`src/rtl/mm_pkg.sv`:
```
// Shared definitions for the matrix-multiply MAC sequencer: state encoding,
// default sizing constants and the index-counter width helper.
package mm_pkg;

    localparam int N_DEF  = 4;
    localparam int AW_DEF = 4;
    localparam int OW_DEF = 16;

    typedef enum logic [2:0] {
        S_IDLE  = 3'd0,
        S_RUN   = 3'd1,
        S_DRAIN = 3'd2,
        S_WRITE = 3'd3,
        S_DONE  = 3'd4
    } state_t;

    // Width of an index counter that must hold 0..n-1 (at least one bit).
    function automatic int cnt_w(input int n);
        return (n < 2) ? 1 : $clog2(n);
    endfunction

endpackage

```
`src/rtl/mm_mac_sched_if.sv`:
```
// Handshake, operand-memory, MAC and result-memory signals of the sequencer.
// master = the sequencer, slave = the datapath / environment around it.
interface mm_mac_sched_if #(
    parameter int AW = 4,
    parameter int OW = 16
);
    logic          start;
    logic          busy;
    logic          done;
    logic          a_rd_en;
    logic [AW-1:0] a_addr;
    logic          b_rd_en;
    logic [AW-1:0] b_addr;
    logic          mac_en;
    logic          mac_load;
    logic [OW-1:0] mac_acc;
    logic          c_wr_en;
    logic [AW-1:0] c_addr;
    logic [OW-1:0] c_data;

    modport master (
        input  start, mac_acc,
        output busy, done, a_rd_en, a_addr, b_rd_en, b_addr,
               mac_en, mac_load, c_wr_en, c_addr, c_data
    );

    modport slave (
        output start, mac_acc,
        input  busy, done, a_rd_en, a_addr, b_rd_en, b_addr,
               mac_en, mac_load, c_wr_en, c_addr, c_data
    );
endinterface

```
`src/rtl/mm_idx_cnt.sv`:
```
// Nested i/j/k index counter for C = A x B with wrap flags and the
// A (i*N+k), B (k*N+j) and C (i*N+j) element addresses.
module mm_idx_cnt
    import mm_pkg::*;
#(
    parameter int N  = N_DEF,
    parameter int AW = AW_DEF
) (
    input  logic          clk,
    input  logic          aclr,
    input  logic          clr,     // start accepted: restart at element (0,0)
    input  logic          k_inc,   // step to the next dot-product term
    input  logic          adv,     // element written: move to the next (i,j)
    output logic          k_first,
    output logic          k_last,
    output logic          j_last,
    output logic          i_last,
    output logic [AW-1:0] a_addr,
    output logic [AW-1:0] b_addr,
    output logic [AW-1:0] c_addr
);
    localparam int            IW   = cnt_w(N);
    localparam logic [IW-1:0] LAST = IW'(N - 1);
    localparam logic [AW-1:0] NA   = AW'(N);

    logic [IW-1:0] i, j, k;

    // Index registers; the final element leaves them untouched so the
    // addresses keep their last value until the next start.
    always_ff @(posedge clk) begin
        if (aclr || clr) begin
            i <= '0;
            j <= '0;
            k <= '0;
        end else if (adv) begin
            if (!(j_last && i_last)) begin
                k <= '0;
                if (j_last) begin
                    j <= '0;
                    i <= i + IW'(1);
                end else begin
                    j <= j + IW'(1);
                end
            end
        end else if (k_inc) begin
            k <= k + IW'(1);
        end
    end

    assign k_first = (k == '0);
    assign k_last  = (k == LAST);
    assign j_last  = (j == LAST);
    assign i_last  = (i == LAST);

    assign a_addr = AW'(i) * NA + AW'(k);
    assign b_addr = AW'(k) * NA + AW'(j);
    assign c_addr = AW'(i) * NA + AW'(j);

endmodule

```
`src/rtl/mm_mac_sched.sv`:
```
// Sequencer for C = A x B over one shared MAC: per C element it issues N
// operand reads, lets the MAC drain, then writes the accumulator to C.
module mm_mac_sched
    import mm_pkg::*;
#(
    parameter int N  = N_DEF,
    parameter int AW = AW_DEF,
    parameter int OW = OW_DEF
) (
    input  logic           clk,
    input  logic           aclr,
    mm_mac_sched_if.master bus
);
    state_t state, nxt;

    logic k_first, k_last, j_last, i_last;
    logic rd;
    logic mac_en_q, mac_load_q;

    mm_idx_cnt #(.N(N), .AW(AW)) u_idx (
        .clk     (clk),
        .aclr    (aclr),
        .clr     ((state == S_IDLE) && bus.start),
        .k_inc   ((state == S_RUN) && !k_last),
        .adv     (state == S_WRITE),
        .k_first (k_first),
        .k_last  (k_last),
        .j_last  (j_last),
        .i_last  (i_last),
        .a_addr  (bus.a_addr),
        .b_addr  (bus.b_addr),
        .c_addr  (bus.c_addr)
    );

    // State register.
    always_ff @(posedge clk) begin
        if (aclr) state <= S_IDLE;
        else      state <= nxt;
    end

    // Next-state logic: RUN for N terms, one DRAIN, one WRITE per element.
    always_comb begin
        nxt = state;
        case (state)
            S_IDLE:  if (bus.start) nxt = S_RUN;
            S_RUN:   if (k_last) nxt = S_DRAIN;
            S_DRAIN: nxt = S_WRITE;
            S_WRITE: nxt = (i_last && j_last) ? S_DONE : S_RUN;
            S_DONE:  nxt = S_IDLE;
            default: nxt = S_IDLE;
        endcase
    end

    // Moore outputs decoded from the current state.
    always_comb begin
        rd          = 1'b0;
        bus.busy    = 1'b0;
        bus.done    = 1'b0;
        bus.c_wr_en = 1'b0;
        bus.c_data  = '0;
        case (state)
            S_RUN:   begin bus.busy = 1'b1; rd = 1'b1; end
            S_DRAIN: bus.busy = 1'b1;
            S_WRITE: begin
                bus.busy    = 1'b1;
                bus.c_wr_en = 1'b1;
                bus.c_data  = bus.mac_acc;
            end
            S_DONE:  begin bus.busy = 1'b1; bus.done = 1'b1; end
            default: ;
        endcase
    end

    assign bus.a_rd_en = rd;
    assign bus.b_rd_en = rd;

    // MAC control trails the read strobe by the memories' one-cycle latency;
    // the k==0 term loads the accumulator instead of adding to it.
    always_ff @(posedge clk) begin
        if (aclr) begin
            mac_en_q   <= 1'b0;
            mac_load_q <= 1'b0;
        end else begin
            mac_en_q   <= rd;
            mac_load_q <= rd && k_first;
        end
    end

    assign bus.mac_en   = mac_en_q;
    assign bus.mac_load = mac_load_q;

endmodule

```
`src/flat_wrapper.sv`:
```
// flat-port wrapper written by rule: the top's interface ports become plain ports
module mm_mac_sched_flat import mm_pkg::*;
#(
    parameter int N  = N_DEF,
    parameter int AW = AW_DEF,
    parameter int OW = OW_DEF
)
  (clk, aclr, bus_start, bus_mac_acc, bus_busy, bus_done, bus_a_rd_en, bus_a_addr, bus_b_rd_en, bus_b_addr, bus_mac_en, bus_mac_load, bus_c_wr_en, bus_c_addr, bus_c_data);
  mm_mac_sched_if #(.AW(AW), .OW(OW)) bus_i ();
  input  logic clk;
  input  logic aclr;
  input wire logic [$bits(bus_i.start)-1:0] bus_start;
  input wire logic [$bits(bus_i.mac_acc)-1:0] bus_mac_acc;
  output wire logic [$bits(bus_i.busy)-1:0] bus_busy;
  output wire logic [$bits(bus_i.done)-1:0] bus_done;
  output wire logic [$bits(bus_i.a_rd_en)-1:0] bus_a_rd_en;
  output wire logic [$bits(bus_i.a_addr)-1:0] bus_a_addr;
  output wire logic [$bits(bus_i.b_rd_en)-1:0] bus_b_rd_en;
  output wire logic [$bits(bus_i.b_addr)-1:0] bus_b_addr;
  output wire logic [$bits(bus_i.mac_en)-1:0] bus_mac_en;
  output wire logic [$bits(bus_i.mac_load)-1:0] bus_mac_load;
  output wire logic [$bits(bus_i.c_wr_en)-1:0] bus_c_wr_en;
  output wire logic [$bits(bus_i.c_addr)-1:0] bus_c_addr;
  output wire logic [$bits(bus_i.c_data)-1:0] bus_c_data;
  assign bus_i.start = bus_start;
  assign bus_i.mac_acc = bus_mac_acc;
  assign bus_busy = bus_i.busy;
  assign bus_done = bus_i.done;
  assign bus_a_rd_en = bus_i.a_rd_en;
  assign bus_a_addr = bus_i.a_addr;
  assign bus_b_rd_en = bus_i.b_rd_en;
  assign bus_b_addr = bus_i.b_addr;
  assign bus_mac_en = bus_i.mac_en;
  assign bus_mac_load = bus_i.mac_load;
  assign bus_c_wr_en = bus_i.c_wr_en;
  assign bus_c_addr = bus_i.c_addr;
  assign bus_c_data = bus_i.c_data;
  mm_mac_sched #(.N(N), .AW(AW), .OW(OW)) u_core (.clk(clk), .aclr(aclr), .bus(bus_i));
endmodule
```
`config.mk`:
```
export PLATFORM = ihp-sg13g2
export DESIGN_NAME = mm_mac_sched_flat
export DESIGN_NICKNAME = d
export VERILOG_FILES = /design/src/rtl/mm_pkg.sv /design/src/rtl/mm_mac_sched_if.sv /design/src/rtl/mm_idx_cnt.sv /design/src/rtl/mm_mac_sched.sv /design/src/flat_wrapper.sv
export SDC_FILE = /design/constraint.sdc
export NUM_CORES = 1
export LEC_CHECK = 0
export ABC_AREA = 1
export BUFFER_PORTS_ARGS = -buffer_cell sg13g2_buf_2
export CAP_MARGIN = 15
export CELL_PAD_IN_SITES_DETAIL_PLACEMENT = 1
export CELL_PAD_IN_SITES_GLOBAL_PLACEMENT = 2
export CORE_ASPECT_RATIO = 1.2
export CORE_MARGIN = 30
export CORE_UTILIZATION = 24
export CTS_CLUSTER_SIZE = 7
export DETAILED_ROUTE_END_ITERATION = 16
export PLACE_DENSITY_LB_ADDON = 0.3
export SYNTH_ARGS = -nofsm -noshare
export SYNTH_HDL_FRONTEND = slang
export SYNTH_SLANG_ARGS = --single-unit
export TNS_END_PERCENT = 10
```
`constraint.sdc`:
```
create_clock -name clk -period 2.3 [get_ports clk]
set_input_delay 0.23 -clock clk [delete_from_list [all_inputs] [get_ports clk]]
set_output_delay 0.23 -clock clk [all_outputs]
set_load 0.05 [all_outputs]
```
# Yosys cells after proc, flatten, opt, wreduce, memory -nomap -nowiden
# Cells that the tools add are included.
[word_totals] ff_bits=11
[op_classes] n_addsub=6 muxes=13 bitwise_logic=1 eq_ne=10 n_reduce_logical=14
[op_table] op="2-to-1 mux 16 bit" count=1
[op_table] op="adder 4 x 2 -> 4 bit" count=3
[op_table] op="one-hot mux 3 bit (4 select lines)" count=1
[op_table] op="2-to-1 mux 3 bit" count=3
[op_table] op="2-to-1 mux 2 bit" count=4
[op_table] op="adder 2 x 1 -> 2 bit (second input constant)" count=3
[op_table] op="equality test 2 bit (second input constant)" count=3
[op_table] op="equality test 3 x 2 -> 1 bit (second input constant)" count=2
[op_table] op="AND reduction 2 bit" count=3
[op_table] op="logical AND 1 bit" count=4
[op_table] op="2-to-1 mux 1 bit" count=4
[op_table] op="inequality test 2 bit (second input constant)" count=2
[op_table] op="OR reduction 4 bit" count=1
[op_table] op="equality test 3 x 1 -> 1 bit (second input constant)" count=1
[op_table] op="equality test 3 bit (second input constant)" count=1
[op_table] op="logical NOT 3 bit" count=1
[op_table] op="AND reduction 3 bit" count=1
[op_table] op="logical NOT 2 bit" count=1
[op_table] op="inequality test 2 x 1 -> 1 bit (second input constant)" count=1
[op_table] op="nonzero test 2 bit" count=1
[op_table] op="logical NOT 1 bit" count=1
[op_table] op="logical OR 1 bit" count=1
[op_table] op="NOT 1 bit" count=1

# Longest topological paths before layout
# Gate-level depths: netlist of the first run.
[logic_depth] ltp_word=5 mapped_depth=8

# Modules after synthesis
# A second synthesis of the first run with hierarchy kept.
[hier_totals] cells_unflattened=106 hier_area_um2=1359.0
[by_module_without_submodules] module="mm_mac_sched" instances=1 seq_area_each_um2=244.9 cells_each=56 area_each_um2=720.3
[by_module_without_submodules] module="mm_idx_cnt" instances=1 seq_area_each_um2=293.9 cells_each=50 area_each_um2=638.7

# Worst setup path before layout of the first run
# No wires, ideal clock.
[synth_path] path_type="flip-flop to output port" startpoint="register u_core.state[1]" endpoint="output port bus_c_data[0]" stages_incl_launch_ff=6 setup_slack_ps=986 arrival_time_ps=1084 cell_sequence="dfrbpq_1 > nand2_2 > nor2_2 > inv_2 > buf_4 > nor2b_1"
[synth_via] elab_chain_cells=2
[synth_rtl] element="start, declared" line_no="mm_mac_sched.sv:14" rtl="state_t state, nxt;"
[synth_rtl] element="start signal, assigned" line_no="mm_mac_sched.sv:38" rtl="else state <= nxt;"
[synth_rtl] element="equality test 3 x 2 -> 1 bit" line_no="mm_mac_sched.sv:61" rtl="case (state)"
[synth_rtl] element="2-to-1 mux 16 bit" line_no="mm_mac_sched.sv:61"
[synth_rtl] element="end, declared" line_no="flat_wrapper.sv:24" rtl="output wire logic [$bits(bus_i.c_data)-1:0] bus_c_data;"
# Every way passes these cells.

# Worst setup path after layout of the first run
[layout_path] startpoint="register u_core.state[1]" endpoint="output port bus_c_data[9]"
# Same word-level chain as after synthesis.

==> results of run 1 <==
[stage by stage]
step / hold slack [ps] / power (µW) / worst slack [ps] / utilization
after global routing: 214.0 / 494.9 / 721.8 / 0.3641
after floorplan: 285.9 / 351.5 / 985.6 / -
final: 216.5 / 474.1 / 856.9 / 0.3641
after CTS: 213.0 / 480.6 / 824.6 / 0.3641
after global placement: 309.8 / 384.5 / 1072 / 0.3541
after detailed placement: 319.6 / 385.7 / 1033 / 0.3541
[worst max-delay path, stage by stage (launching register included)]
cell      delay (ps)
dfrbpq_1         240
nand2_2           80
nor2_2           120
inv_2             70
buf_1            130
buf_1            160
nor2b_1           80
buf_2            170
[synth_stat cells, drive strengths merged]
master and instances:
a21oi 4, buf 8, dfrbpq 11, inv 12
nand2 13, nand2b 2, nand3 4, nor2 10
nor2b 17, nor3 6, o21ai 2, tiehi 1
xnor2 1, xor2 1
[path summary, 6_finish.rpt]
path         slack, ps                      startpoint                              to  cells past startpoint
max                860    u_core.state[1]$_SDFFE_PP0P_                   bus_c_data[9]                      7
min                220                            aclr    u_core.bus.mac_en$_SDFF_PP0_                      2
max reg2reg       1400    u_core.state[2]$_SDFFE_PP0P_  u_core.u_idx.i[1]$_SDFFE_PP0P_                      4
min reg2reg        330  u_core.u_idx.i[1]$_SDFFE_PP0P_  u_core.u_idx.i[1]$_SDFFE_PP0P_                      2
[state kept, by name (all words and copies together) (netlist names)]
register             flops
u_core.bus.mac_en        1
u_core.u_idx.j           2
u_core.state             3
u_core.bus.mac_load      1
u_core.u_idx.k           2
u_core.u_idx.i           2
[cell usage in the layout (no fill, tap or decap)]
cell type	synthesis	final
nor2_1	7	7
nor3_1	5	5
buf_2	0	53
xnor2_1	1	1
tiehi	1	11
nand2b_1	2	2
nor3_2	1	1
nand3_1	4	4
inv_2	3	3
dfrbpq_1	11	11
o21ai_1	2	2
xor2_1	1	1
inv_1	9	10
buf_1	7	2
nand2_2	5	5
buf_4	1	3
nand2_1	8	8
nor2b_1	17	17
nor2_2	3	3
a21oi_1	4	4
[power groups by stage]
stage | Combinational [µW] | Clock, µW | Sequential, µW
6_report | 105 | 94.2 | 275
5_1_grt | 114 | 106 | 275
4_1_cts | 107 | 98.3 | 275
3_5_place_dp | 107 | 0 | 279
3_3_place_gp | 106 | 0 | 278
2_1_floorplan | 63.8 | 0 | 288
[cells by family (layout without fill, tap and decap cells)]
| kind of cell | Yosys count | in the layout | synth area share |
|---|---|---|---|
| AOI/OAI and AO/OA | 6 | 6 | 0.04418 |
| and+or+nand+nor | 52 | 52 | 0.3785 |
| xor gates and xnor gates | 2 | 2 | 0.02356 |
| buffers and inverters | 20 | 71 | 0.1105 |
| DFF | 11 | 11 | 0.4374 |
| other | 1 | 11 | 0.005891 |
[per-layer routing]
metal | up-vias | part of all wire | global-route usage
Metal1 | 395 | - | -
Metal2 | 263 | 0.50 | 0.07702
Metal3 | 6 | 0.49 | 0.05634
Metal4 | 0 | 0.0047 | 0
Metal5 | - | 0 | 0
[cell type report]
| type | instances | area [µm²] |
|---|---|---|
| fillers | 392 | 3115 |
| multi-input cells | 60 | 549.8 |
| flip-flops and latches | 11 | 538.9 |
| repair buffers | 55 | 495.3 |
| tie cells | 11 | 79.83 |
| inverters | 12 | 70.76 |
| clock buffers | 3 | 43.55 |
| clock inverters | 1 | 5.443 |
==> flow_summary_export.csv, run 1 <==
group,metric,value,unit
global_route,track_usage,0.03283,
global_route,grt_pass1_wl,5875,µm
critical_path,criticalPathCategory,"reg2out",
place,port_buffers,53,
clocking,cts_max_path_buffers,2,
critical_path,cp-start-kind,"register",
critical_path,critPathCaptureType,"output pin",
logic_synthesis,yosysSeqAreaShare,0.4374,
critical_path,cp.arrival,1210,ps
floorplanning,die_h,138.5,µm
min_path,hold_path.class,"in2reg",
clocking,clkTransAtPathRegs,50,ps
clocking,numCtsBuffers,3,
cells_and_area,final_area,1784,µm²
global_route,grt_antenna_before_repair,0,
place,globalplace.congestion,0.5973,
routing,drtPass1Iterations,4,
timing,maxClockFrequency,0.6930,GHz
routing,routed_wl,4081,µm
clocking,postCtsHoldBufs,0,
place,dp.cells,149,
logic_synthesis,yosys.area.top_type,"dfrbpq_1",
run,cap_violations,0,
global_route,grt_max_degree,9,
pwr,clkPwrFrac,0.199,
timing,drv_fanout,0,
pwr,powerDensity,265.8,nW/µm²
cells_and_area,finalNonFillerCells,153,
logic_synthesis,syn_area,1232,µm²
clocking,postCtsSetupBuffers,0,
logic_synthesis,ys_warn_count,1,
pwr,p_seq_frac,0.580,
logic_synthesis,post_synth_inst_count,92,
clocking,cts_tree,"done",
timing,fin_skew,4.615,ps
global_route,grt_pass1_vias,763,
clocking,clk_latency,170,ps
floorplanning,core-area,4899,µm²
timing,period_share,0.6274,
pwr,p_int,356.4,µW
timing,worst_pin_slew,206.0,ps
floorplanning,dieArea,17370,µm²
timing,drv_slew,0,
timing,rsz0062_at_grt,"no",
timing,hold_viol,0,
global_route,grt_remaining_overflow,0,
logic_synthesis,ys_types,19,
floorplanning,die_width,125.4,µm
timing,finalSetupViolations,0,
routing,wl_metal4,19,µm
routing,ant_nets,0,
routing,viasPerCell,4.340,
routing,wl_metal2,2045,µm
floorplanning,fp-row-count,20,
clocking,clock_sinks,11,
critical_path,crit_fanout,8,
pwr,p_switching,117.5,µW
cells_and_area,fin_nets,173,
floorplanning,ioPinCount,54,
floorplanning,tap_cells,0,
pwr,total_leakage_power,0.1853,µW
logic_synthesis,synth_top_cell_area_share,0.4374,
cells_and_area,drive_above_1_share,0.4444,
timing,slew_headroom,0.9178,
routing,num_vias,664,
clocking,clockRootBuffer,"buf_4",
place,placed_area,1735,µm²
timing,post-route-min-period,1443,ps
pwr,p_comb_frac,0.221,
clocking,cts_resized,0,
logic_synthesis,synthTopCellsByArea,"dfrbpq_1 (44%), nor2b_1 (13%), nand2_1 (4.7%), nand2_2 (4.4%), buf_1 (4.1%)",
cells_and_area,syn_to_final_growth,44.77,%
pwr,switching_share,0.2478,
routing,drt_iter0_drc,31,
floorplanning,initial_utilization,0.2515,
clocking,cts_max_level,1,
logic_synthesis,ys_ff_latch,11,
critical_path,worstPathRequired,2070,ps
pwr,peakVddDrop,2.983,mV
timing,tns,0,ps
logic_synthesis,avgSynthCellArea,13.39,µm²
status,status,"finished clean",
routing,route.detailed.drc,0,
routing,post_drt_wl_per_cell,26.67,µm
place,post-dp-hpwl,3710,µm
routing,wl_metal3,2016,µm
cells_and_area,antenna_cells,0,
No activity file was read; power rests on OpenSTA's default activity.
==> inputs of run 2 (changes only) <==
--- a/config.mk
+++ b/config.mk
@@ -12,7 +12,7 @@
 export CELL_PAD_IN_SITES_GLOBAL_PLACEMENT = 2
 export CORE_ASPECT_RATIO = 1.2
 export CORE_MARGIN = 30
-export CORE_UTILIZATION = 24
+export CORE_UTILIZATION = 20
 export CTS_CLUSTER_SIZE = 7
 export DETAILED_ROUTE_END_ITERATION = 16
 export PLACE_DENSITY_LB_ADDON = 0.3
==> constraint.sdc (replaced) <==
create_clock -name clk -period 1.15 [get_ports clk]
set_input_delay 0.115 -clock clk [delete_from_list [all_inputs] [get_ports clk]]
set_output_delay 0.115 -clock clk [all_outputs]
set_load 0.05 [all_outputs]
==> flow_summary_export.csv, run 2 (synthesized netlist as in run 1, its figures left out) <==
group,metric,value,unit
status,status,"finished clean",
routing,wl_metal2,2185,µm
pwr,total_leakage_power,0.2490,µW
critical_path,reg2reg_depth,4,
clocking,clockRootBuffer,"buf_4",
critical_path,critPathCaptureType,"output pin",
clocking,cts_max_path_buffers,2,
floorplanning,core-area,5908,µm²
global_route,grt_remaining_overflow,0,
cells_and_area,syn_to_final_growth,47.28,%
cells_and_area,antenna_cells,0,
cells_and_area,finalNonFillerCells,154,
timing,finalSetupViolations,0,
clocking,postCtsHoldBufs,0,
routing,route.detailed.drc,0,
cells_and_area,largest_register_ffs,3,
critical_path,criticalPathCategory,"reg2out",
routing,num_vias,685,
cells_and_area,mostFrequentLayoutCells,"buf_2 (52), nor2b_1 (17), tiehi (11)",
timing,maxClockFrequency,0.9559,GHz
clocking,cts_max_level,1,
timing,worst_pin_slew,231.8,ps
routing,post_drt_wl_per_cell,27.55,µm
pwr,p_total,952.6,µW
timing,fin_skew,5.849,ps
run,cap_violations,0,
global_route,grt_max_degree,9,
place,post-dp-hpwl,3791,µm
cells_and_area,fill_cells,464,
routing,wl_metal3,2056,µm
timing,hold_viol,0,
place,dp.cells,149,
critical_path,cp.arrival,930,ps
floorplanning,ioPinCount,54,
place,placed_area,1735,µm²
place,port_buffers,53,
routing,drtPass1Iterations,2,
critical_path,cp-start-kind,"register",
global_route,grt_pass1_vias,767,
critical_path,worstPathRequired,1030,ps
clocking,clkTransAtPathRegs,50,ps
floorplanning,die_width,131.6,µm
timing,rsz0062_at_grt,"no",
floorplanning,die_h,146.0,µm
routing,wl_metal4,0,µm
global_route,track_usage,0.02992,
place,globalplace.congestion,0.6201,
cells_and_area,final_common_cell,"buf_2",
floorplanning,dieArea,19220,µm²
cells_and_area,final_util,0.3071,
pwr,powerDensity,525.0,nW/µm²
routing,drt_iter0_drc,11,
floorplanning,tap_cells,0,
global_route,grt_antenna_before_repair,0,
critical_path,r2r_start,"u_core.state[2]$_SDFFE_PP0P_",
timing,drv_slew,0,
floorplanning,initial_utilization,0.2085,
timing,drv_fanout,0,
clocking,numCtsBuffers,3,
critical_path,crit_fanout,8,
min_path,min_from,"aclr",
routing,top_layer_used,"Metal3",
timing,whs,107.7,ps
critical_path,reg2reg_slack,240,ps
routing,routed_wl,4242,µm
timing,period_share,0.9097,
routing,ant_nets,0,
clocking,cts_tree,"done",
pwr,peakVddDrop,0.8997,mV
clocking,clk_latency,170,ps
cells_and_area,fin_nets,174,
routing,viasPerCell,4.448,
cells_and_area,largest_register,"u_core.state",
cells_and_area,final_area,1814,µm²
timing,slew_headroom,0.9076,
critical_path,worst_r2r_endpoint,"u_core.u_idx.j[1]$_SDFFE_PP0P_",
global_route,grt_pass1_wl,5961,µm
cells_and_area,drive_above_1_share,0.4675,
clocking,clock_sinks,11,
timing,post-route-min-period,1046,ps
min_path,hold_path.class,"in2reg",
min_path,hold_path_end,"u_core.bus.mac_en$_SDFF_PP0_",
min_path,whs_path_depth,2,
floorplanning,fp-row-count,22,
==> run 2: how the worst max path moves through the flow <==
stage	startpoint	slack, ps	end
floorplan	u_core.state[1]$_SDFFE_PP0P_	-50	bus_c_data[0]
global placement	u_core.state[0]$_SDFFE_PP0P_	190	bus_c_data[8]
detailed placement	u_core.state[0]$_SDFFE_PP0P_	140	bus_c_data[13]
CTS	u_core.state[0]$_SDFFE_PP0P_	10	bus_c_data[13]
global route	u_core.state[0]$_SDFFE_PP0P_	10	bus_c_data[13]
finish	u_core.state[1]$_SDFFE_PP0P_	100	bus_c_data[13]
==> run 2: area by class of cell <==
cell class	count	area (µm²)	share of cell area
clock inverter	1	5.443	0.003000
inverter	12	70.76	0.03900
timing repair buffer	56	522.5	0.2880
multi-input combinational	60	549.8	0.3030
clock buffer	3	43.55	0.02400
sequential	11	542.5	0.2990
tie	11	79.83	0.04400
==> run 2: critical path, cell delays in order, from the launching register on <==
cell      delay [ps]
dfrbpq_2         210
nand2_2           70
nor2_2            80
inv_2             50
buf_2            110
nor2b_1           80
buf_4            150
==> run 2: routing by layer <==
| metal | up-vias | global-route usage |
|---|---|---|
| Metal5 | - | 0 |
| Metal1 | 400 | - |
| Metal4 | 0 | 0 |
| Metal2 | 285 | 0.07076 |
| Metal3 | 0 | 0.05098 |
==> run 2: through the flow <==
step                      setup TNS [ps]  setup slack, ps
after floorplan                   -494.2           -49.42
after global placement                 0            187.2
after detailed placement               0            142.0
after CTS                              0            14.54
after global routing                   0            11.07
final                                  0            103.8
==> run 2: power breakdown <==
part / internal [µW] / switching, µW
Sequential: 542 / 9.95
Combinational: 75.7 / 137
Clock: 98.7 / 89.2
==> run 2: what timing repair did <==
action,in CTS,in global routing
setup buffers,1,0
setup endpoints to repair,16,16
endpoints found under the hold margin,0,0
resized for setup,1,6
pin swaps,1,0
